This run uses the ASAP7 PDK with modified .lib files. The gates' delay, capacitance and power values were changed, so the results differ from those of the original ASAP7. The other PDK files (.lef, .gds, wire RC) are unchanged.

$ cat config.mk
export PLATFORM = asap7
export DESIGN_NAME = sand_frame_sequencer
export DESIGN_NICKNAME = d
export VERILOG_FILES = /design/src/rtl/sand_frame_sequencer.sv
export SDC_FILE = /design/constraint.sdc
export NUM_CORES = 1
export LEC_CHECK = 0
export ABC_AREA = 0
export BC_NLDM_LIB_FILES = /design/modified/asap7sc7p5t_AO_RVT_FF_nldm_211120.lib /design/modified/asap7sc7p5t_INVBUF_RVT_FF_nldm_220122.lib /design/modified/asap7sc7p5t_OA_RVT_FF_nldm_211120.lib /design/modified/asap7sc7p5t_SIMPLE_RVT_FF_nldm_211120.lib /design/modified/asap7sc7p5t_SEQ_RVT_FF_nldm_220123.lib
export BUFFER_PORTS_ARGS = -buffer_cell BUFx2_ASAP7_75t_R
export CORE_MARGIN = 1
export CORE_UTILIZATION = 50
export CORNER = BC
export DETAILED_ROUTE_END_ITERATION = 6
export MAX_ROUTING_LAYER = M5
export PLACE_DENSITY = 0.83
export SLEW_MARGIN = 20
export SYNTH_ARGS = -nofsm -noshare
export SYNTH_HDL_FRONTEND = slang
export SYNTH_SLANG_ARGS = --single-unit
$ cat constraint.sdc
# times in ps, capacitances in fF
create_clock -name clk_i -period 290 [get_ports clk_i]
set_input_delay 29 -clock clk_i [delete_from_list [all_inputs] [get_ports clk_i]]
set_output_delay 29 -clock clk_i [all_outputs]
set_load 1 [all_outputs]
$ cat src/rtl/sand_frame_sequencer.sv
// Per-frame controller for the falling-sand engine: serves brush writes while
// idle, launches the engine on frame ticks, routes the engine's memory ports
// while it runs, then copies scratch RAM into VRAM (clearing RAM) one cell per
// cycle through a two-stage read/write pipeline.
module sand_frame_sequencer #(
  parameter int ACTIVE_COLUMNS = 640,
  parameter int ACTIVE_ROWS    = 480,
  parameter int ADDR_WIDTH     = $clog2(ACTIVE_COLUMNS*ACTIVE_ROWS),
  parameter int DATA_WIDTH     = 2
) (
  input  logic                  clk_i,
  input  logic                  reset_i,
  input  logic                  frame_tick_i,
  input  logic                  draw_req_i,
  input  logic [ADDR_WIDTH-1:0] draw_addr_i,
  input  logic [DATA_WIDTH-1:0] draw_data_i,
  output logic                  draw_ack_o,
  output logic                  eng_ready_o,
  input  logic                  eng_done_i,
  input  logic [ADDR_WIDTH-1:0] eng_vram_rd_addr_i,
  input  logic [ADDR_WIDTH-1:0] eng_ram_rd_addr_i,
  input  logic [ADDR_WIDTH-1:0] eng_vram_wr_addr_i,
  input  logic [ADDR_WIDTH-1:0] eng_ram_wr_addr_i,
  input  logic [DATA_WIDTH-1:0] eng_vram_wr_data_i,
  input  logic [DATA_WIDTH-1:0] eng_ram_wr_data_i,
  input  logic                  eng_vram_wr_en_i,
  input  logic                  eng_ram_wr_en_i,
  input  logic [DATA_WIDTH-1:0] ram_rd_data_i,
  output logic [ADDR_WIDTH-1:0] vram_rd_addr_o,
  output logic [ADDR_WIDTH-1:0] ram_rd_addr_o,
  output logic [ADDR_WIDTH-1:0] vram_wr_addr_o,
  output logic [ADDR_WIDTH-1:0] ram_wr_addr_o,
  output logic [DATA_WIDTH-1:0] vram_wr_data_o,
  output logic [DATA_WIDTH-1:0] ram_wr_data_o,
  output logic                  vram_wr_en_o,
  output logic                  ram_wr_en_o,
  output logic                  busy_o,
  output logic [15:0]           frame_count_o,
  output logic                  overrun_o
);

  localparam int NCELLS = ACTIVE_COLUMNS * ACTIVE_ROWS;
  // One extra bit so the bound compares cleanly even when NCELLS is a power of two.
  localparam logic [ADDR_WIDTH:0]   N_EXT = (ADDR_WIDTH+1)'(NCELLS);
  localparam logic [ADDR_WIDTH-1:0] LAST  = ADDR_WIDTH'(NCELLS - 1);

  typedef enum logic [1:0] {IDLE, START, RUN, COPY} state_t;

  state_t                state, state_n;
  logic                  tick_pending, tick_pending_n;
  logic [ADDR_WIDTH-1:0] rd_cnt, rd_cnt_n;
  logic [ADDR_WIDTH-1:0] wr_addr, wr_addr_n;
  logic                  wr_vld, wr_vld_n;
  logic [15:0]           frame_cnt;
  logic                  overrun;
  logic                  go_start, frame_inc, overrun_set;

  assign frame_count_o = frame_cnt;
  assign overrun_o     = overrun;

  // State, copy pipeline, tick bookkeeping and frame statistics.
  always_ff @(posedge clk_i) begin
    if (reset_i) begin
      state        <= IDLE;
      tick_pending <= 1'b0;
      rd_cnt       <= '0;
      wr_addr      <= '0;
      wr_vld       <= 1'b0;
      frame_cnt    <= '0;
      overrun      <= 1'b0;
    end else begin
      state        <= state_n;
      tick_pending <= tick_pending_n;
      rd_cnt       <= rd_cnt_n;
      wr_addr      <= wr_addr_n;
      wr_vld       <= wr_vld_n;
      if (frame_inc)   frame_cnt <= frame_cnt + 16'd1;
      if (overrun_set) overrun   <= 1'b1;
    end
  end

  // Next state, memory port muxing and handshakes; everything idles at 0.
  always_comb begin
    state_n        = state;
    rd_cnt_n       = rd_cnt;
    wr_addr_n      = wr_addr;
    wr_vld_n       = wr_vld;
    go_start       = 1'b0;
    frame_inc      = 1'b0;
    draw_ack_o     = 1'b0;
    eng_ready_o    = 1'b0;
    vram_rd_addr_o = '0;
    ram_rd_addr_o  = '0;
    vram_wr_addr_o = '0;
    ram_wr_addr_o  = '0;
    vram_wr_data_o = '0;
    ram_wr_data_o  = '0;
    vram_wr_en_o   = 1'b0;
    ram_wr_en_o    = 1'b0;
    busy_o         = (state != IDLE);

    case (state)
      IDLE: begin
        // The brush write goes out this cycle; a tick seen now still starts
        // the frame next cycle, so the draw never delays the engine.
        if (draw_req_i) begin
          draw_ack_o = 1'b1;
          if ({1'b0, draw_addr_i} < N_EXT) begin
            vram_wr_en_o   = 1'b1;
            vram_wr_addr_o = draw_addr_i;
            vram_wr_data_o = draw_data_i;
          end
        end
        if (tick_pending || frame_tick_i) begin
          go_start = 1'b1;
          state_n  = START;
        end
      end

      START: begin
        eng_ready_o = 1'b1;
        state_n     = RUN;
      end

      RUN: begin
        vram_rd_addr_o = eng_vram_rd_addr_i;
        ram_rd_addr_o  = eng_ram_rd_addr_i;
        vram_wr_addr_o = eng_vram_wr_addr_i;
        ram_wr_addr_o  = eng_ram_wr_addr_i;
        vram_wr_data_o = eng_vram_wr_data_i;
        ram_wr_data_o  = eng_ram_wr_data_i;
        vram_wr_en_o   = eng_vram_wr_en_i;
        ram_wr_en_o    = eng_ram_wr_en_i;
        if (eng_done_i) begin
          // Done cycle doubles as the first copy read (address 0).
          vram_wr_en_o  = 1'b0;
          ram_wr_en_o   = 1'b0;
          ram_rd_addr_o = '0;
          rd_cnt_n      = ADDR_WIDTH'(1);
          wr_addr_n     = '0;
          wr_vld_n      = 1'b1;
          state_n       = COPY;
        end
      end

      COPY: begin
        // Read stage runs one address ahead of the write stage.
        if ({1'b0, rd_cnt} < N_EXT) begin
          ram_rd_addr_o = rd_cnt;
          rd_cnt_n      = rd_cnt + ADDR_WIDTH'(1);
        end
        if (wr_vld) begin
          vram_wr_en_o   = 1'b1;
          vram_wr_addr_o = wr_addr;
          vram_wr_data_o = ram_rd_data_i;
          ram_wr_en_o    = 1'b1;
          ram_wr_addr_o  = wr_addr;
          ram_wr_data_o  = '0;
          wr_addr_n      = wr_addr + ADDR_WIDTH'(1);
          if (wr_addr == LAST) begin
            wr_vld_n  = 1'b0;
            frame_inc = 1'b1;
            state_n   = IDLE;
          end
        end else begin
          state_n = IDLE;
        end
      end

      default: state_n = IDLE;
    endcase

    // A tick landing while one is already queued is lost, unless the queued
    // one is being consumed this very cycle.
    if (go_start) tick_pending_n = tick_pending & frame_tick_i;
    else          tick_pending_n = tick_pending | frame_tick_i;
    overrun_set = frame_tick_i & tick_pending & ~go_start;

    // Hold every combinational output quiet while reset is applied.
    if (reset_i) begin
      draw_ack_o     = 1'b0;
      eng_ready_o    = 1'b0;
      vram_rd_addr_o = '0;
      ram_rd_addr_o  = '0;
      vram_wr_addr_o = '0;
      ram_wr_addr_o  = '0;
      vram_wr_data_o = '0;
      ram_wr_data_o  = '0;
      vram_wr_en_o   = 1'b0;
      ram_wr_en_o    = 1'b0;
      busy_o         = 1'b0;
    end
  end

endmodule

$ cat asap7_excerpts/config.mk
# Some lines of asap7/config.mk
# The design's config.mk overrides what is set with ?=.
export DONT_USE_CELLS          = *x1p*_ASAP7* *xp*_ASAP7*
export DONT_USE_CELLS          += SDF* ICG*
export IO_PLACER_H             ?= M4
export IO_PLACER_V             ?= M5
export MIN_ROUTING_LAYER       ?= M2
export MIN_CLK_ROUTING_LAYER   ?= M4
export MAX_ROUTING_LAYER       ?= M7
$ cat asap7_excerpts/tech.lef
# Some lines of asap7/lef/asap7_tech_1x_201209.lef
LAYER M2
  TYPE ROUTING ;
  DIRECTION HORIZONTAL ;
  WIDTH 0.018 ;
  PITCH 0.045 0.036 ;
END M2
LAYER M3
  TYPE ROUTING ;
  DIRECTION VERTICAL ;
  PITCH 0.036 ;
  WIDTH 0.018 ;
END M3
LAYER M4
  TYPE ROUTING ;
  DIRECTION HORIZONTAL ;
  PITCH 0.048 ;
  WIDTH 0.024 ;
END M4
LAYER M5
  TYPE ROUTING ;
  DIRECTION VERTICAL ;
  PITCH 0.048 ;
  WIDTH 0.024 ;
END M5
LAYER M6
  TYPE ROUTING ;
  DIRECTION HORIZONTAL ;
  PITCH 0.064 ;
  WIDTH 0.032 ;
END M6
LAYER M7
  TYPE ROUTING ;
  DIRECTION VERTICAL ;
  PITCH 0.064 ;
  WIDTH 0.032 ;
  TYPE ROUTING ;
  DIRECTION VERTICAL ;
END M7
# Some lines of asap7/lef/asap7sc7p5t_28_R_1x_220121a.lef
SITE asap7sc7p5t
  CLASS CORE ;
  SIZE 0.054 BY 0.270 ;
END asap7sc7p5t
$ cat asap7_excerpts/setRC.tcl
# Some lines of asap7/setRC.tcl
# Resistance in kohm and capacitance in fF, per um of wire. Final timing uses extracted values instead.
set_layer_rc -layer M2 -resistance 4.62311E-02 -capacitance 1.84542E-01
set_layer_rc -layer M3 -resistance 3.63251E-02 -capacitance 1.53955E-01
set_layer_rc -layer M4 -resistance 2.03083E-02 -capacitance 1.89434E-01
set_layer_rc -layer M5 -resistance 1.93005E-02 -capacitance 1.71593E-01
set_layer_rc -layer M6 -resistance 1.18619E-02 -capacitance 1.76146E-01
set_layer_rc -layer M7 -resistance 1.25311E-02 -capacitance 1.47030E-01
set_wire_rc -signal -resistance 3.23151E-02 -capacitance 1.73323E-01
set_wire_rc -clock -resistance 5.13971E-02 -capacitance 1.44549E-01
$ cat asap7_excerpts/modified/cells.lib
/* Modified .lib (not the original ASAP7 values) */
/* Excerpt of the modified library that the flow read. It holds, for a selection of cell families,
   the type with the most instances after synthesis (run 1). Some cells of the worst setup path
   after layout (run 1) are included. Delay tables are given for some arcs of that path, cut to the
   rows and columns near its slews and loads. Where several tables fit an arc's edges, the slowest
   sets its delay; tables that set no delay on this path are left out. Further tables are examples,
   with their first few index points only. Units and nominal conditions, the same in each file, are
   given once. Other cells, attributes and tables are omitted. */
/* /design/modified/asap7sc7p5t_AO_RVT_FF_nldm_211120.lib (modified) */
library (asap7sc7p5t_AO_RVT_FF_nldm_211120) {
  delay_model : table_lookup;
  capacitive_load_unit (1,ff);
  leakage_power_unit : "1pW";
  time_unit : "1ps";
  voltage_unit : "1V";
  nom_voltage : 0.77;
  lu_table_template (delay_template_7x7_x1) {
    variable_1 : input_net_transition;
    variable_2 : total_output_net_capacitance;
  }
  cell (AO222x2_ASAP7_75t_R) {
    area : 0.17496;
    pin (Y) {
      direction : output;
      function : "(A1 * A2) + (B1 * B2) + (C1 * C2)";
      max_capacitance : 92.16;
      timing () {
        related_pin : "C2";
        timing_sense : positive_unate;
        timing_type : combinational;
        when : "(A1 * !A2 * B1 * !B2 * C1)";
        cell_fall (delay_template_7x7_x1) {
          index_1 ("40, 80");
          index_2 ("1.44, 2.88");
          values ( \
            "46.4179, 50.171", \
            "58.0476, 61.892" \
          );
        }
      }
    }
    pin (A1) {
      direction : input;
      capacitance : 0.514088;
    }
    pin (A2) {
      direction : input;
      capacitance : 0.485415;
    }
    pin (B1) {
      direction : input;
      capacitance : 0.510865;
    }
    pin (B2) {
      direction : input;
      capacitance : 0.471879;
    }
    pin (C1) {
      direction : input;
      capacitance : 0.547985;
    }
    pin (C2) {
      direction : input;
      capacitance : 0.511857;
    }
  }
  cell (AO32x1_ASAP7_75t_R) {
    area : 0.11664;
    leakage_power () {
      value : 42.9561;
    }
    pin (Y) {
      direction : output;
      function : "(A1 * A2 * A3) + (B1 * B2)";
      max_capacitance : 46.08;
    }
    pin (A1) {
      direction : input;
      capacitance : 0.466984;
    }
    pin (A2) {
      direction : input;
      capacitance : 0.394579;
    }
    pin (A3) {
      direction : input;
      capacitance : 0.434656;
    }
    pin (B1) {
      direction : input;
      capacitance : 0.408164;
    }
    pin (B2) {
      direction : input;
      capacitance : 0.372195;
    }
  }
}
/* /design/modified/asap7sc7p5t_INVBUF_RVT_FF_nldm_220122.lib (modified) */
library (asap7sc7p5t_INVBUF_RVT_FF_nldm_211120) {
  lu_table_template (delay_template_7x7_x1) {
    variable_1 : input_net_transition;
    variable_2 : total_output_net_capacitance;
  }
  power_lut_template (power_template_7x7_x1) {
    variable_1 : input_transition_time;
    variable_2 : total_output_net_capacitance;
  }
  cell (BUFx2_ASAP7_75t_R) {
    area : 0.0729;
    leakage_power () {
      value : 50.4476;
    }
    pin (Y) {
      direction : output;
      function : "A";
      max_capacitance : 92.16;
      timing () {
        related_pin : "A";
        timing_sense : positive_unate;
        timing_type : combinational;
        cell_fall (delay_template_7x7_x1) {
          index_1 ("5, 10");
          index_2 ("1.44, 2.88");
          values ( \
            "15.1365, 17.6342", \
            "16.9873, 19.487" \
          );
        }
      }
      internal_power () {
        related_pin : "A";
        rise_power (power_template_7x7_x1) {
          index_1 ("5, 10, 20");
          index_2 ("1.44, 2.88, 5.76");
          values ( \
            "0.243332, 0.254436, 0.266222", \
            "0.236048, 0.245717, 0.256937", \
            "0.229864, 0.236619, 0.24263" \
          );
        }
      }
    }
    pin (A) {
      direction : input;
      capacitance : 0.582812;
    }
  }
  cell (INVx1_ASAP7_75t_R) {
    area : 0.04374;
    leakage_power () {
      value : 18.2651;
    }
    pin (Y) {
      direction : output;
      function : "!A";
      max_capacitance : 46.08;
      timing () {
        related_pin : "A";
        timing_sense : negative_unate;
        timing_type : combinational;
        cell_rise (delay_template_7x7_x1) {
          index_1 ("5, 10");
          index_2 ("0.72, 1.44, 2.88");
          values ( \
            "3.7066, 5.11599, 7.87579", \
            "4.76141, 6.31614, 9.0635" \
          );
        }
      }
    }
    pin (A) {
      direction : input;
      capacitance : 0.642693;
    }
  }
}
/* /design/modified/asap7sc7p5t_OA_RVT_FF_nldm_211120.lib (modified) */
library (asap7sc7p5t_OA_RVT_FF_nldm_211120) {
  lu_table_template (delay_template_7x7_x1) {
    variable_1 : input_net_transition;
    variable_2 : total_output_net_capacitance;
  }
  cell (OA21x2_ASAP7_75t_R) {
    area : 0.10206;
    leakage_power () {
      value : 44.9893;
    }
    pin (Y) {
      direction : output;
      function : "(A1 * B) + (A2 * B)";
      max_capacitance : 92.16;
      timing () {
        related_pin : "A1";
        timing_sense : positive_unate;
        timing_type : combinational;
        cell_rise (delay_template_7x7_x1) {
          index_1 ("5, 10");
          index_2 ("1.44, 2.88");
          values ( \
            "11.2039, 13.0166", \
            "12.2508, 14.064" \
          );
        }
      }
    }
    pin (A1) {
      direction : input;
      capacitance : 0.507053;
    }
    pin (A2) {
      direction : input;
      capacitance : 0.531762;
    }
    pin (B) {
      direction : input;
      capacitance : 0.521783;
    }
  }
}
/* /design/modified/asap7sc7p5t_SIMPLE_RVT_FF_nldm_211120.lib (modified) */
library (asap7sc7p5t_SIMPLE_RVT_FF_nldm_250407) {
  lu_table_template (delay_template_7x7) {
    variable_1 : input_net_transition;
    variable_2 : total_output_net_capacitance;
  }
  power_lut_template (power_template_7x7) {
    variable_1 : input_transition_time;
    variable_2 : total_output_net_capacitance;
  }
  cell (AND2x2_ASAP7_75t_R) {
    area : 0.08748;
    cell_leakage_power : 42.0392;
    leakage_power () {
      value : 42.0392;
    }
    pin (Y) {
      direction : output;
      function : "(A * B)";
      max_capacitance : 92.16;
      timing () {
        related_pin : "B";
        timing_sense : positive_unate;
        timing_type : combinational;
        cell_fall (delay_template_7x7) {
          index_1 ("10, 20, 40");
          index_2 ("1.44, 2.88, 5.76, 11.52, 23.04, 46.08");
          values ( \
            "14.0144, 16.0334, 19.4749, 25.7531, 37.8921, 62.0045", \
            "16.8926, 18.8979, 22.3546, 28.6251, 40.7676, 64.9034", \
            "21.2216, 23.3537, 26.8977, 33.2388, 45.3834, 69.5187" \
          );
        }
      }
      internal_power () {
        related_pin : "B";
        rise_power (power_template_7x7) {
          index_1 ("5, 10");
          index_2 ("1.44, 2.88");
          values ( \
            "0.77959, 0.805623", \
            "0.767802, 0.790557" \
          );
        }
      }
    }
    pin (A) {
      direction : input;
      capacitance : 0.610769;
    }
    pin (B) {
      direction : input;
      capacitance : 0.623172;
    }
  }
  cell (NAND2x1_ASAP7_75t_R) {
    area : 0.08748;
    cell_leakage_power : 49.6555;
    leakage_power () {
      value : 49.6555;
    }
    pin (Y) {
      direction : output;
      function : "(!A) + (!B)";
      max_capacitance : 46.08;
      timing () {
        related_pin : "A";
        timing_sense : negative_unate;
        timing_type : combinational;
        cell_rise (delay_template_7x7) {
          index_1 ("5, 10, 20");
          index_2 ("0.72, 1.44, 2.88");
          values ( \
            "5.66111, 7.12276, 9.96399", \
            "6.85761, 8.32799, 11.1886", \
            "8.97484, 10.7244, 13.6977" \
          );
        }
      }
    }
    pin (A) {
      direction : input;
      capacitance : 0.884764;
    }
    pin (B) {
      direction : input;
      capacitance : 0.886051;
    }
  }
  cell (NOR2x1_ASAP7_75t_R) {
    area : 0.08748;
    cell_leakage_power : 27.5237;
    leakage_power () {
      value : 27.5237;
    }
    pin (Y) {
      direction : output;
      function : "(!A * !B)";
      max_capacitance : 46.08;
    }
    pin (A) {
      direction : input;
      capacitance : 1.04586;
    }
    pin (B) {
      direction : input;
      capacitance : 1.06002;
    }
  }
  cell (NOR2x2_ASAP7_75t_R) {
    area : 0.1458;
    pin (Y) {
      direction : output;
      function : "(!A * !B)";
      max_capacitance : 92.16;
      timing () {
        related_pin : "B";
        timing_sense : negative_unate;
        timing_type : combinational;
        cell_fall (delay_template_7x7) {
          index_1 ("20, 40");
          index_2 ("2.88, 5.76, 11.52");
          values ( \
            "10.6288, 14.4871, 20.8647", \
            "13.4781, 18.5223, 26.4257" \
          );
        }
      }
    }
    pin (A) {
      direction : input;
      capacitance : 2.02398;
    }
    pin (B) {
      direction : input;
      capacitance : 2.13752;
    }
  }
  cell (OR3x1_ASAP7_75t_R) {
    area : 0.08748;
    cell_leakage_power : 50.9647;
    leakage_power () {
      value : 50.9647;
    }
    pin (Y) {
      direction : output;
      function : "(A) + (B) + (C)";
      max_capacitance : 46.08;
      timing () {
        related_pin : "A";
        timing_sense : positive_unate;
        timing_type : combinational;
        cell_rise (delay_template_7x7) {
          index_1 ("5, 10");
          index_2 ("0.72, 1.44");
          values ( \
            "6.69031, 8.08429", \
            "7.63277, 9.02852" \
          );
        }
      }
    }
    pin (A) {
      direction : input;
      capacitance : 0.62101;
    }
    pin (B) {
      direction : input;
      capacitance : 0.582528;
    }
    pin (C) {
      direction : input;
      capacitance : 0.613955;
    }
  }
  cell (XNOR2x2_ASAP7_75t_R) {
    area : 0.16038;
    cell_leakage_power : 57.1151;
    leakage_power () {
      value : 57.1151;
    }
    pin (Y) {
      direction : output;
      function : "(A * B) + (!A * !B)";
      max_capacitance : 92.16;
      timing () {
        related_pin : "A";
        timing_sense : non_unate;
        timing_type : combinational;
        cell_rise (delay_template_7x7) {
          index_1 ("5, 10");
          index_2 ("1.44, 2.88");
          values ( \
            "17.2103, 19.0922", \
            "18.1693, 20.0557" \
          );
        }
      }
    }
    pin (A) {
      direction : input;
      capacitance : 0.876614;
    }
    pin (B) {
      direction : input;
      capacitance : 0.821615;
    }
  }
}
/* /design/modified/asap7sc7p5t_SEQ_RVT_FF_nldm_220123.lib (modified) */
library (asap7sc7p5t_SEQ_RVT_FF_nldm_220123) {
  lu_table_template (delay_template_7x7) {
    variable_1 : input_net_transition;
    variable_2 : total_output_net_capacitance;
  }
  power_lut_template (passive_power_template_7x1) {
    variable_1 : input_transition_time;
  }
  cell (DFFHQNx1_ASAP7_75t_R) {
    area : 0.2916;
    leakage_power () {
      value : 88.9118;
    }
    pin (QN) {
      direction : output;
      function : "IQN";
      max_capacitance : 46.08;
    }
    pin (CLK) {
      direction : input;
      capacitance : 0.428048;
      internal_power () {
        when : "(!D * !QN)";
        fall_power (passive_power_template_7x1) {
          index_1 ("5, 10, 20");
          values ( \
            "0.605849, 0.600958, 0.596606" \
          );
        }
      }
    }
    pin (D) {
      direction : input;
      capacitance : 0.509507;
    }
    ff (IQN,IQNN) {
      clocked_on : "CLK";
      next_state : "!D";
    }
  }
  cell (DFFHQNx2_ASAP7_75t_R) {
    area : 0.30618;
    pin (QN) {
      direction : output;
      function : "IQN";
      max_capacitance : 92.16;
      timing () {
        related_pin : "CLK";
        timing_sense : non_unate;
        timing_type : rising_edge;
        cell_rise (delay_template_7x7) {
          index_1 ("5, 10, 20");
          index_2 ("2.88, 5.76, 11.52");
          values ( \
            "50.5754, 57.7615, 69.3498", \
            "52.4058, 59.6183, 71.2183", \
            "55.433, 62.6164, 74.2037" \
          );
        }
      }
    }
    pin (CLK) {
      direction : input;
      capacitance : 0.428006;
    }
    pin (D) {
      direction : input;
      capacitance : 0.509673;
    }
    ff (IQN,IQNN) {
      clocked_on : "CLK";
      next_state : "!D";
    }
  }
}
(results with the modified .lib)
The excerpt's cells in the synthesized netlist (run 1)
{"cell": "AND2x2", "count": 65, "area_um2": 5.686}
{"cell": "DFFHQNx1", "count": 59, "area_um2": 17.204}
{"cell": "INVx1", "count": 45, "area_um2": 1.968}
{"cell": "BUFx2", "count": 38, "area_um2": 2.770}
{"cell": "OR3x1", "count": 29, "area_um2": 2.537}
{"cell": "NOR2x1", "count": 27, "area_um2": 2.362}
{"cell": "OA21x2", "count": 26, "area_um2": 2.654}
{"cell": "NAND2x1", "count": 25, "area_um2": 2.187}
{"cell": "AO32x1", "count": 18, "area_um2": 2.100}
{"cell": "AO222x2", "count": 15, "area_um2": 2.624}
{"cell": "XNOR2x2", "count": 7, "area_um2": 1.123}
{"cell": "NOR2x2", "count": 1, "area_um2": 0.146}
{"cell": "other types (26)", "count": 168, "area_um2": 18.837}
{"cell": "total", "count": 523, "area_um2": 62.198}

Cell delays on the worst setup path of the routed design (run 1)
Loads are pin plus wire capacitance. Wire resistance can move a delay away from a plain table lookup.
{"block": "layout_path_start", "path_type": "reg-to-output", "launch_clk_at_ps": 52.3}
{"cell": "DFFHQNx2", "pins": "CLK to QN", "edges": "rise to rise", "input_wire_delay_ps": 0.0, "input_transition_ps": 17.9, "load_cap_fF": 5.30, "arc_delay_ps": 60.6, "out_arrival_ps": 112.9}
{"cell": "NOR2x2", "pins": "B to Y", "edges": "rise to fall", "input_wire_delay_ps": 0.4, "input_transition_ps": 33.2, "load_cap_fF": 5.70, "arc_delay_ps": 16.7, "out_arrival_ps": 130.1}
{"cell": "AND2x2", "pins": "B to Y", "edges": "fall to fall", "input_wire_delay_ps": 0.2, "input_transition_ps": 20.9, "load_cap_fF": 20.12, "arc_delay_ps": 34.2, "out_arrival_ps": 164.5}
{"cell": "AO222x2", "pins": "C2 to Y", "edges": "fall to fall", "input_wire_delay_ps": 6.6, "input_transition_ps": 56.4, "load_cap_fF": 1.80, "arc_delay_ps": 52.0, "out_arrival_ps": 223.0}
{"cell": "AND2x2", "pins": "B to Y", "edges": "fall to fall", "input_wire_delay_ps": 0.4, "input_transition_ps": 15.4, "load_cap_fF": 0.68, "arc_delay_ps": 14.5, "out_arrival_ps": 237.9}
{"cell": "BUFx2", "pins": "A to Y", "edges": "fall to fall", "input_wire_delay_ps": 0.1, "input_transition_ps": 7.9, "load_cap_fF": 1.37, "arc_delay_ps": 16.1, "out_arrival_ps": 254.0}
{"block": "layout_capture", "arrival_time_ps": 254.1, "required_time_ps": 261.0, "path_slack_ps": 6.9}

(results with the modified .lib)
==> impl_results.md, run 1 <==
- Leakage: ~29 nW
- Final cell count without fillers: between 700 and 800
- Required time of the critical path: roughly 260 ps
- Post-DRT Antenna Nets: 0
- Final HPWL DP: between 1 and 1.5 mm
- Total of warnings raised by yosys: 1
- Post-Route WL: about 1.8 mm
- First-pass GRT wire length: between 2 and 3 mm
- Worst-Skew Late Latency: around 53 ps
- Total GRT Usage: 15.8%
- Crit Path Max Fanout: 31
- Crit Path Class: reg -> out
- WL per Instance: roughly 2.2 microns
- IO Pins: approximately 210
- Max VDD drop: approximately 7600 uV
- Initial Util: 50.5%
- Antenna cells: 0
- Placer's final routability congestion estimate: 0.662
- Top cells by area, synth: DFFHQNx1 28%, AND2x2 9.1%, AND3x1 4.9%, BUFx2 4.5%, OA21x2 4.3%
- CP arrival: 254 ps
- Root buffer cell: BUFx4
- Final setup fails: 0
- Via count: 5,952
- Die H: between 10 and 15 microns
- Hold Vio Cnt, Final: 0
- Seq cells post-synth: 59
- Post-synth ARST share: 0%
- Number of remaining DRC errors: 0
- FMAX: 3530 MHz
- Post-synth top area share: between 20 and 30%
- Remaining Overflow, GRT: 0
- Die W: around 13 microns
- Worst-path clk slew: between 15 and 20 ps
- Final period util: 97.6%
- Number of vias per cell: ~7.5
- Slew Limit Fails: 0
- Post-synthesis cell area: slightly above 60 sq um
- Dpl cells: between 700 and 800
- Max Buffers Root-to-Sink: 2
- Max transition margin: between 50 and 60%
- Share of layout cells above drive strength 1: between 50% and 60%
- H-tree depth: 3
- RSZ-0062 raised after global routing: false
- Num CTS Buffers: 9
- P per Cell Area: 9310 mW/mm^2
- Post-synth top area cell: DFFHQNx1
- Status: finished clean
- Cells after synthesis: ~520
- HP Class: in -> reg
- Tightest Pin Transition: between 100 and 150 ps
- Mean Syn Cell Area: approximately 0.12 sq um
- Drt pass-1 iters: 4
- Distinct cell type count after synthesis: 38
- Layout net count: 816
- Sum Neg Setup Slack: 0 ps
- Worst Skew: ~3.8 ps
- Startpoint Class: flip-flop
- Largest net degree at the start of global routing: 58
- Final min period: 283 ps
- CTS tree: built
- Initial DRC count: about 160
- Vias in the first global route: approximately 5,500
- IO buf count: around 210
- Seq/Total Area, Yosys: between 20% and 30%
- Max-cap violations: 0
- Area added between synthesis and finish: 27.3%
- Core ar.: 123 sq um
- Row Count: just over 40
- Net Count, Synth: 633
- Die area: around 170 sq um
- CTS sink cnt: a little under 60
- Most common flop cell mapped by yosys: DFFHQNx1
- CP endpoint kind: output pin
[metal layers]
| metal | part of all wire (%) | vias up | track usage (%) | wire (microns) |
|---|---|---|---|---|
| M1 | - | 2217 | - | - |
| M3 | 46 | 510 | 23.0 | 812 |
| M2 | 33 | 3042 | 26.7 | 593 |
| M7 | 0 | - | - | 0 |
| M4 | 13 | 183 | 4.13 | 227 |
| M6 | 0 | 0 | - | 0 |
| M5 | 7.9 | 0 | 5.72 | 141 |
[path summary, 6_finish.rpt]
check        slack [ps]        from            endpoint  depth (start not counted)
min reg2reg          44  rd_cnt[10]          rd_cnt[10]                          1
max reg2reg          79    state[0]          wr_addr[2]                          5
min                   3  eng_done_i              wr_vld                          3
max                   7    state[0]  vram_wr_addr_o[12]                          5
[timing repair]
item / in CTS / in global routing
resized for setup: 3 / 0
endpoints found under the setup margin: 42 / 0
hold endpoints to repair: 2 / 0
setup buffers: 3 / 0
hold buffers: 1 / 0
[cell families after synthesis]
logic type	count (synthesis)	share of synthesized area (%)
AO/OA/AOI/OAI	121	24.1
flip-flops	59	27.7
buffers and inverters	94	9.54
XOR/XNOR	14	3.70
AND/OR/NAND/NOR	235	35.0
[Yosys cell counts (16+ instances only)]
cell / number
AO21x1: 18
AO32x1: 18
DFFHQNx1: 59
OA21x2: 26
AND2x2: 65
BUFx2: 38
NOR2x1: 27
OR2x2: 16
OR3x1: 29
AND3x1: 35
OAI21x1: 20
NAND2x1: 25
INVx1: 45
[metrics by stage]
stage	worst slack (ps)	util, %	hold WS [ps]	power [mW]	cell area (sq um)
2_1_floorplan	80.8	-	34.1	0.373	62.2
3_3_place_gp	43.0	62.1	43.5	0.430	76.5
3_5_place_dp	38.2	62.1	43.7	0.432	76.5
4_1_cts	10.2	64.3	1.35	0.738	79.2
5_1_grt	0.449	64.3	0.643	0.753	79.2
6_report	6.85	64.3	2.77	0.737	79.2
[placed cells by master (no fill, tap or decap), types with 16 or more instances in the layout]
| cell | n |
|---|---|
| AO32x1 | 18 |
| NAND2x1 | 25 |
| AO21x1 | 18 |
| OR3x1 | 29 |
| OA21x2 | 26 |
| DFFHQNx1 | 57 |
| INVx1 | 45 |
| OAI21x1 | 20 |
| AND3x1 | 34 |
| AND2x2 | 65 |
| BUFx2 | 212 |
| OR2x2 | 16 |
| NOR2x1 | 27 |
[final cells by class]
type                    count  area [sq um]
fillers                   648          44.0
well taps                  82          2.39
multi-input cells         370          39.1
clock buffers              12          1.88
repair buffers            221          16.3
flip-flops and latches     59          17.2
clock inverters             4         0.321
inverters                  45          1.97
[sequential cells by signal, summed over array words and instances, names as in the netlist]
signal,flops
frame_count_o,16
wr_addr,19
wr_vld,1
state,2
overrun_o,1
tick_pending,1
rd_cnt,19
[power breakdown]
part | switching, mW | internal, mW | total, mW
registers | 0.00382 | 0.258 | 0.262
logic | 0.0719 | 0.0933 | 0.165
clock network | 0.121 | 0.189 | 0.310
[worst max-delay path: stages (launching register included)]
cell      delay [ps]
DFFHQNx2          61
NOR2x2            17
AND2x2            34
AO222x2           52
AND2x2            14
BUFx2             16
Note: power is estimated with default switching activity, not from simulation.
==> run 2: changes to the inputs <==
- CORE_ASPECT_RATIO: unset -> 0.9
(results with the modified .lib)
==> impl_results.md, run 2 (same netlist as run 1, synthesis figures left out) <==
- Worst-Skew Late Latency: 52 ps (about the same)
- FMAX: 3560 MHz (+0.90%)
- CP arrival: 252 ps (-3 ps)
- H-tree depth: 3 (unchanged)
- R2r startpoint: state[0]
- Tightest Pin Transition: 77.6 ps (-54.8 ps)
- Util after Layout: 65.7% (+1.4 points)
- HP Class: in -> reg
- Layout net count: 819 (+0.37%)
- Die H: 12.6 microns (-4.4%)
- Worst Skew: 3.24 ps (-0.514 ps)
- Initial DRC count: 141 (-9.6%)
- Share of layout cells above drive strength 1: 54.2% (+0.19 points)
- CP endpoint kind: output pin
- Max-cap violations: 0 (unchanged)
- Vias in the first global route: 5,396 (-2.4%)
- Commonest non-fill, non-tap cell in the layout: BUFx2
- Area added between synthesis and finish: 26.9%
- Antenna cells: 0 (unchanged)
- Placer's final routability congestion estimate: 0.649 (-1.9%)
- First-pass GRT wire length: 2.73 mm (-1.4%)
- Num CTS Buffers: 9 (unchanged)
- Startpoint Class: flip-flop
- Max incr delay on CP: 58 ps (-3 ps)
- Initial Util: 51.7% (+1.2 points)
- Worst-path clk slew: 17 ps (about the same)
- IO Pins: 212 (unchanged)
- Hold Vio Cnt, Final: 0 (unchanged)
- Most frequent cells in the layout: 214 x BUFx2, 64 x AND2x2, 57 x DFFHQNx1, 45 x INVx1, 34 x AND3x1
- Total GRT Usage: 15.6% (-0.15 points)
- Drt pass-1 iters: 4 (unchanged)
- Crit Path Max Fanout: 46 (+48%)
- Die area: 173 sq um (about the same)
- Root buffer cell: BUFx4
- Status: finished clean
- Die W: 13.8 microns (+4.6%)
- P per Cell Area: 8600 mW/mm^2 (-7.7%)
- Worst hold margin: 3.48 ps (+0.709 ps)
- Leakage: 28.6 nW (-0.17%)
- Max VDD drop: 3430 uV (-55%)
- CP max stage cell: DFFHQNx2
- CTS tree: built
- Remaining Overflow, GRT: 0 (unchanged)
- Crit path cell chain: BUFx3 > AND3x1 > BUFx6f > AO32x1 > BUFx2
- Number of remaining DRC errors: 0 (unchanged)
- Fin area: 78.9 sq um (-0.29%)
- Crit Path Class: reg -> out
- Row Count: 38 (-7.3%)
- Final period util: 96.8% (-0.87 points)
- RR Endpoint: rd_cnt[10]
- Critical Path Source: state[0]
- Worst Setup EP: ram_wr_addr_o[10]
- Worst R2R Setup Slack: 64 ps (-15 ps)
- WL per Instance: 2.21 microns (-1.1%)
- Reg2reg path depth: 6 (+1)
- Required time of the critical path: 261 ps (about the same)
- Fillers: 645 (-0.46%)
- Slew Limit Fails: 0 (unchanged)
- CTS sink cnt: 59 (unchanged)
- Number of vias per cell: 7.40 (-1.4%)
- Worst Hold Depth: 3 (unchanged)
- Final setup fails: 0 (unchanged)
- Core ar.: 120 sq um (-2.4%)
- Max Buffers Root-to-Sink: 2 (unchanged)
- Via count: 5,849 (-1.7%)
- Post-placement cell area: 76.6 sq um (about the same)
- Post-DRT Antenna Nets: 0 (unchanged)
- Final min period: 281 ps (-2.53 ps)
- RSZ-0062 raised after global routing: false
- IO buf count: 211 (unchanged)
- Post-Route WL: 1.75 mm (-1.5%)
- Sum Neg Setup Slack: 0 ps (unchanged)
- Final HPWL DP: 1.41 mm (-2.3%)
- Largest net degree at the start of global routing: 47 (-19%)
- Max transition margin: 75.7% (+17 points)
==> run 2: metal layers <==
| metal | vias to the layer above | track usage [%] | wire length [microns] |
|---|---|---|---|
| M1 | 2222 | - | - |
| M2 | 2946 | 27.4 | 638 |
| M3 | 494 | 21.5 | 757 |
| M4 | 187 | 4.25 | 202 |
| M5 | 0 | 6.05 | 150 |
| M6 | 0 | - | 0 |
| M7 | - | - | 0 |
==> run 2: cell type report <==
class,count,area (sq um),area share (%)
well taps,76,2.22,2.81
flip-flops and latches,59,17.2,21.8
repair buffers,224,16.6,21.1
multi-input cells,370,39.1,49.6
inverters,45,1.97,2.49
clock inverters,3,0.204,0.259
clock buffers,13,1.56,1.98
==> run 2: what timing repair did <==
item	4_1_cts	5_1_grt
pin swaps	0	2
setup buffers	0	4
hold buffers	1	0
gates resized for setup	2	2
setup endpoints to repair	24	31
endpoints found under the hold margin	2	0
==> run 2: how the worst min path moves through the flow <==
stage,start,to,slack (ps)
after floorplan,frame_tick_i,tick_pending,34
after global placement,rd_cnt[10],rd_cnt[10],43
after detailed placement,rd_cnt[10],rd_cnt[10],43
after CTS,eng_done_i,wr_vld,3
after global routing,eng_done_i,wr_vld,2
final,eng_done_i,wr_vld,3
==> run 2: per-stage QoR <==
step / total power, mW / std cells / setup slack [ps]
finish: 0.679 / 790 / 9.38
global placement: 0.431 / 769 / 53.0
CTS: 0.675 / 786 / 1.85
detailed placement: 0.432 / 769 / 47.0
global route: 0.696 / 790 / 5.93
floorplan: 0.373 / 523 / 80.8
==> run 2: power breakdown <==
part           internal, mW  leakage, nW  switching (mW)
combinational        0.0957         22.0          0.0715
clock                 0.144        0.798           0.105
sequential            0.259         5.79         0.00392
total                 0.498         28.6           0.181
==> run 2: worst max-delay path: cells and delay by family (launching register included) <==
family                 cells  cell delay (ps)
buffers and inverters      3               65
flip-flops                 1               58
AO/OA/AOI/OAI              1               43
AND/OR/NAND/NOR            1               15
==> run 3: changes to the inputs <==
- CELL_PAD_IN_SITES_DETAIL_PLACEMENT: unset -> 1
- CELL_PAD_IN_SITES_GLOBAL_PLACEMENT: unset -> 2
- CORE_UTILIZATION: 50 -> 31
- PLACE_DENSITY: 0.83 -> unset
- PLACE_DENSITY_LB_ADDON: unset -> 0.1
(results with the modified .lib)
==> impl_results.md, run 3 (same netlist as run 1, synthesis figures left out) <==
- Crit path cell chain: BUFx3 > AND3x1 > BUFx6f > AO32x1 > BUFx2
- Worst hold margin: 4.26 ps (+0.782 ps)
- Most frequent cells in the layout: 214 x BUFx2, 64 x AND2x2, 57 x DFFHQNx1, 45 x INVx1, 35 x AND3x1
- Number of vias per cell: 7.10 (-4.1%)
- IO Pins: 212 (unchanged)
- P per Cell Area: 8760 mW/mm^2 (+1.8%)
- Die area: 261 sq um (+51%)
- Leakage: 28.8 nW (+0.69%)
- Core ar.: 197 sq um (+64%)
- Worst Hold Depth: 3 (unchanged)
- Max transition margin: 72.2% (-3.5 points)
- Max-cap violations: 0 (unchanged)
- Crit Path Max Fanout: 46 (unchanged)
- Initial DRC count: 117 (-17%)
- Layout net count: 820 (+0.12%)
- Die W: 16.9 microns (+23%)
- Die H: 15.4 microns (+23%)
- Sequential share of power: 37.4% (-1.3 points)
- Max Buffers Root-to-Sink: 2 (unchanged)
- Worst-Skew Late Latency: 52 ps (about the same)
- RSZ-0062 raised after global routing: false
- Switch Pwr: 0.187 mW (+3.7%)
- Worst-path clk slew: 16 ps (about the same)
- Remaining Overflow, GRT: 0 (unchanged)
- Sum Neg Setup Slack: 0 ps (unchanged)
- Final Power: 0.699 mW (+3.0%)
- FMAX: 3520 MHz (-1.1%)
- Fillers: 1,355 (+110%)
- Post-DRT Antenna Nets: 0 (unchanged)
- CTS sink cnt: 59 (unchanged)
- Combinational power share: 24.4% (-0.2 points)
- Drt pass-1 iters: 4 (unchanged)
- Final setup fails: 0 (unchanged)
- Root buffer cell: BUFx4
- Tightest Pin Transition: 88.8 ps (+11.2 ps)
- Final period util: 97.8% (+1.1 points)
- WL per Instance: 2.51 microns (+14%)
- Hold Vio Cnt, Final: 0 (unchanged)
- Switch share: 26.8% (+0.20 points)
- Slew Limit Fails: 0 (unchanged)
- H-tree depth: 3 (unchanged)
- Required time of the critical path: 261 ps (about the same)
- Max VDD drop: 2410 uV (-30%)
- Reg2reg path depth: 6 (unchanged)
- Area added between synthesis and finish: 28.4%
- Initial Util: 31.5% (-20 points)
- Final min period: 284 ps (+3.14 ps)
- Share of layout cells above drive strength 1: 54.1% (-0.076 points)
- Via count: 5,770 (-1.4%)
- CP max stage cell: DFFHQNx2
- Clk pwr share: 38.1% (+1.4 points)
- HP Class: in -> reg
- Post-Route WL: 2.04 mm (+17%)
- CP arrival: 255 ps (+3 ps)
- IO buf count: 211 (unchanged)
- Antenna cells: 0 (unchanged)
- Row Count: 49 (+29%)
- CTS tree: built
- Int Pwr: 0.512 mW (+2.7%)
- Number of remaining DRC errors: 0 (unchanged)
- Vias in the first global route: 5,598 (+3.7%)
- CP endpoint kind: output pin
- Worst Skew: 3.09 ps (-0.147 ps)
- Total GRT Usage: 12.2% (-3.4 points)
- Startpoint Class: flip-flop
- Final HPWL DP: 1.64 mm (+16%)
- Largest net degree at the start of global routing: 60 (+28%)
- Max incr delay on CP: 54 ps (-4 ps)
- Status: finished clean
- Num CTS Buffers: 9 (unchanged)
- Placer's final routability congestion estimate: 0.617 (-4.9%)
- First-pass GRT wire length: 3.10 mm (+13%)
- Commonest non-fill, non-tap cell in the layout: BUFx2
- Crit Path Class: reg -> out
-- run 3: changes by cell type in the layout (fill, tap and decap cells not counted) --
cell / previous run / this run
AND3x1: 34 / 35
INVx4: 1 / 0
BUFx3: 10 / 8
AND3x2: 1 / 0
BUFx6f: 2 / 4
BUFx8: 1 / 2
INVx3: 0 / 1
-- run 3: worst paths after layout --
path,from,to,slack [ps]
setup reg to reg,state[0],wr_addr[12],90
setup / recovery,state[0],ram_wr_addr_o[12],6
hold reg to reg,rd_cnt[10],rd_cnt[10],44
hold / removal,eng_done_i,wr_vld,4
-- run 3: power groups by stage --
stage               Sequential [mW]  Combinational [mW]  Clock [mW]
floorplan                     0.271               0.103           0
global placement              0.273               0.160           0
detailed placement            0.273               0.161           0
CTS                           0.262               0.170       0.270
global route                  0.262               0.179       0.280
finish                        0.262               0.171       0.267
-- run 3: timing repair --
item | 4_1_cts | 5_1_grt
hold buffers | 2 | 0
gates resized for setup | 4 | 3
endpoints found under the hold margin | 3 | 0
endpoints found under the setup margin | 47 | 29
pin swaps | 0 | 1
gates cloned | 0 | 0
setup buffers | 5 | 1
-- run 3: critical path, delay by kind of cell (launching register included) --
family	cells	cell delay, ps
compound gates	1	50
simple gates	1	13
flops	1	54
buf+inv	3	59
-- run 3: cell type report --
| type | count | area, sq um | area share (%) |
|---|---|---|---|
| Timing Repair Buffer | 225 | 16.8 | 21.1 |
| Clock inverter | 3 | 0.190 | 0.237 |
| Clock buffer | 13 | 1.66 | 2.08 |
| Inverter | 45 | 1.97 | 2.47 |
| Sequential cell | 59 | 17.2 | 21.6 |
| Multi-Input combinational cell | 370 | 39.1 | 49.0 |
| Tap cell | 98 | 2.86 | 3.58 |
-- run 3: through the flow --
step / instance area, sq um / setup WS [ps] / instances / utilization [%]
2_1_floorplan: 62.2 / 80.8 / 523 / -
3_3_place_gp: 77.1 / 51.4 / 789 / 39.1
3_5_place_dp: 77.1 / 47.1 / 789 / 39.1
4_1_cts: 79.7 / 6.29 / 812 / 40.4
5_1_grt: 79.8 / 3.24 / 813 / 40.5
6_report: 79.8 / 6.24 / 813 / 40.5
-- run 3: routing by layer --
metal  global-route usage, %  wire [microns]  up-vias
M1                         -               -     2225
M2                      21.2             824     3034
M3                      16.8             872      319
M4                      2.95             140      192
M5                      5.41             206        0
M6                         -               0        0
M7                         -               0        -
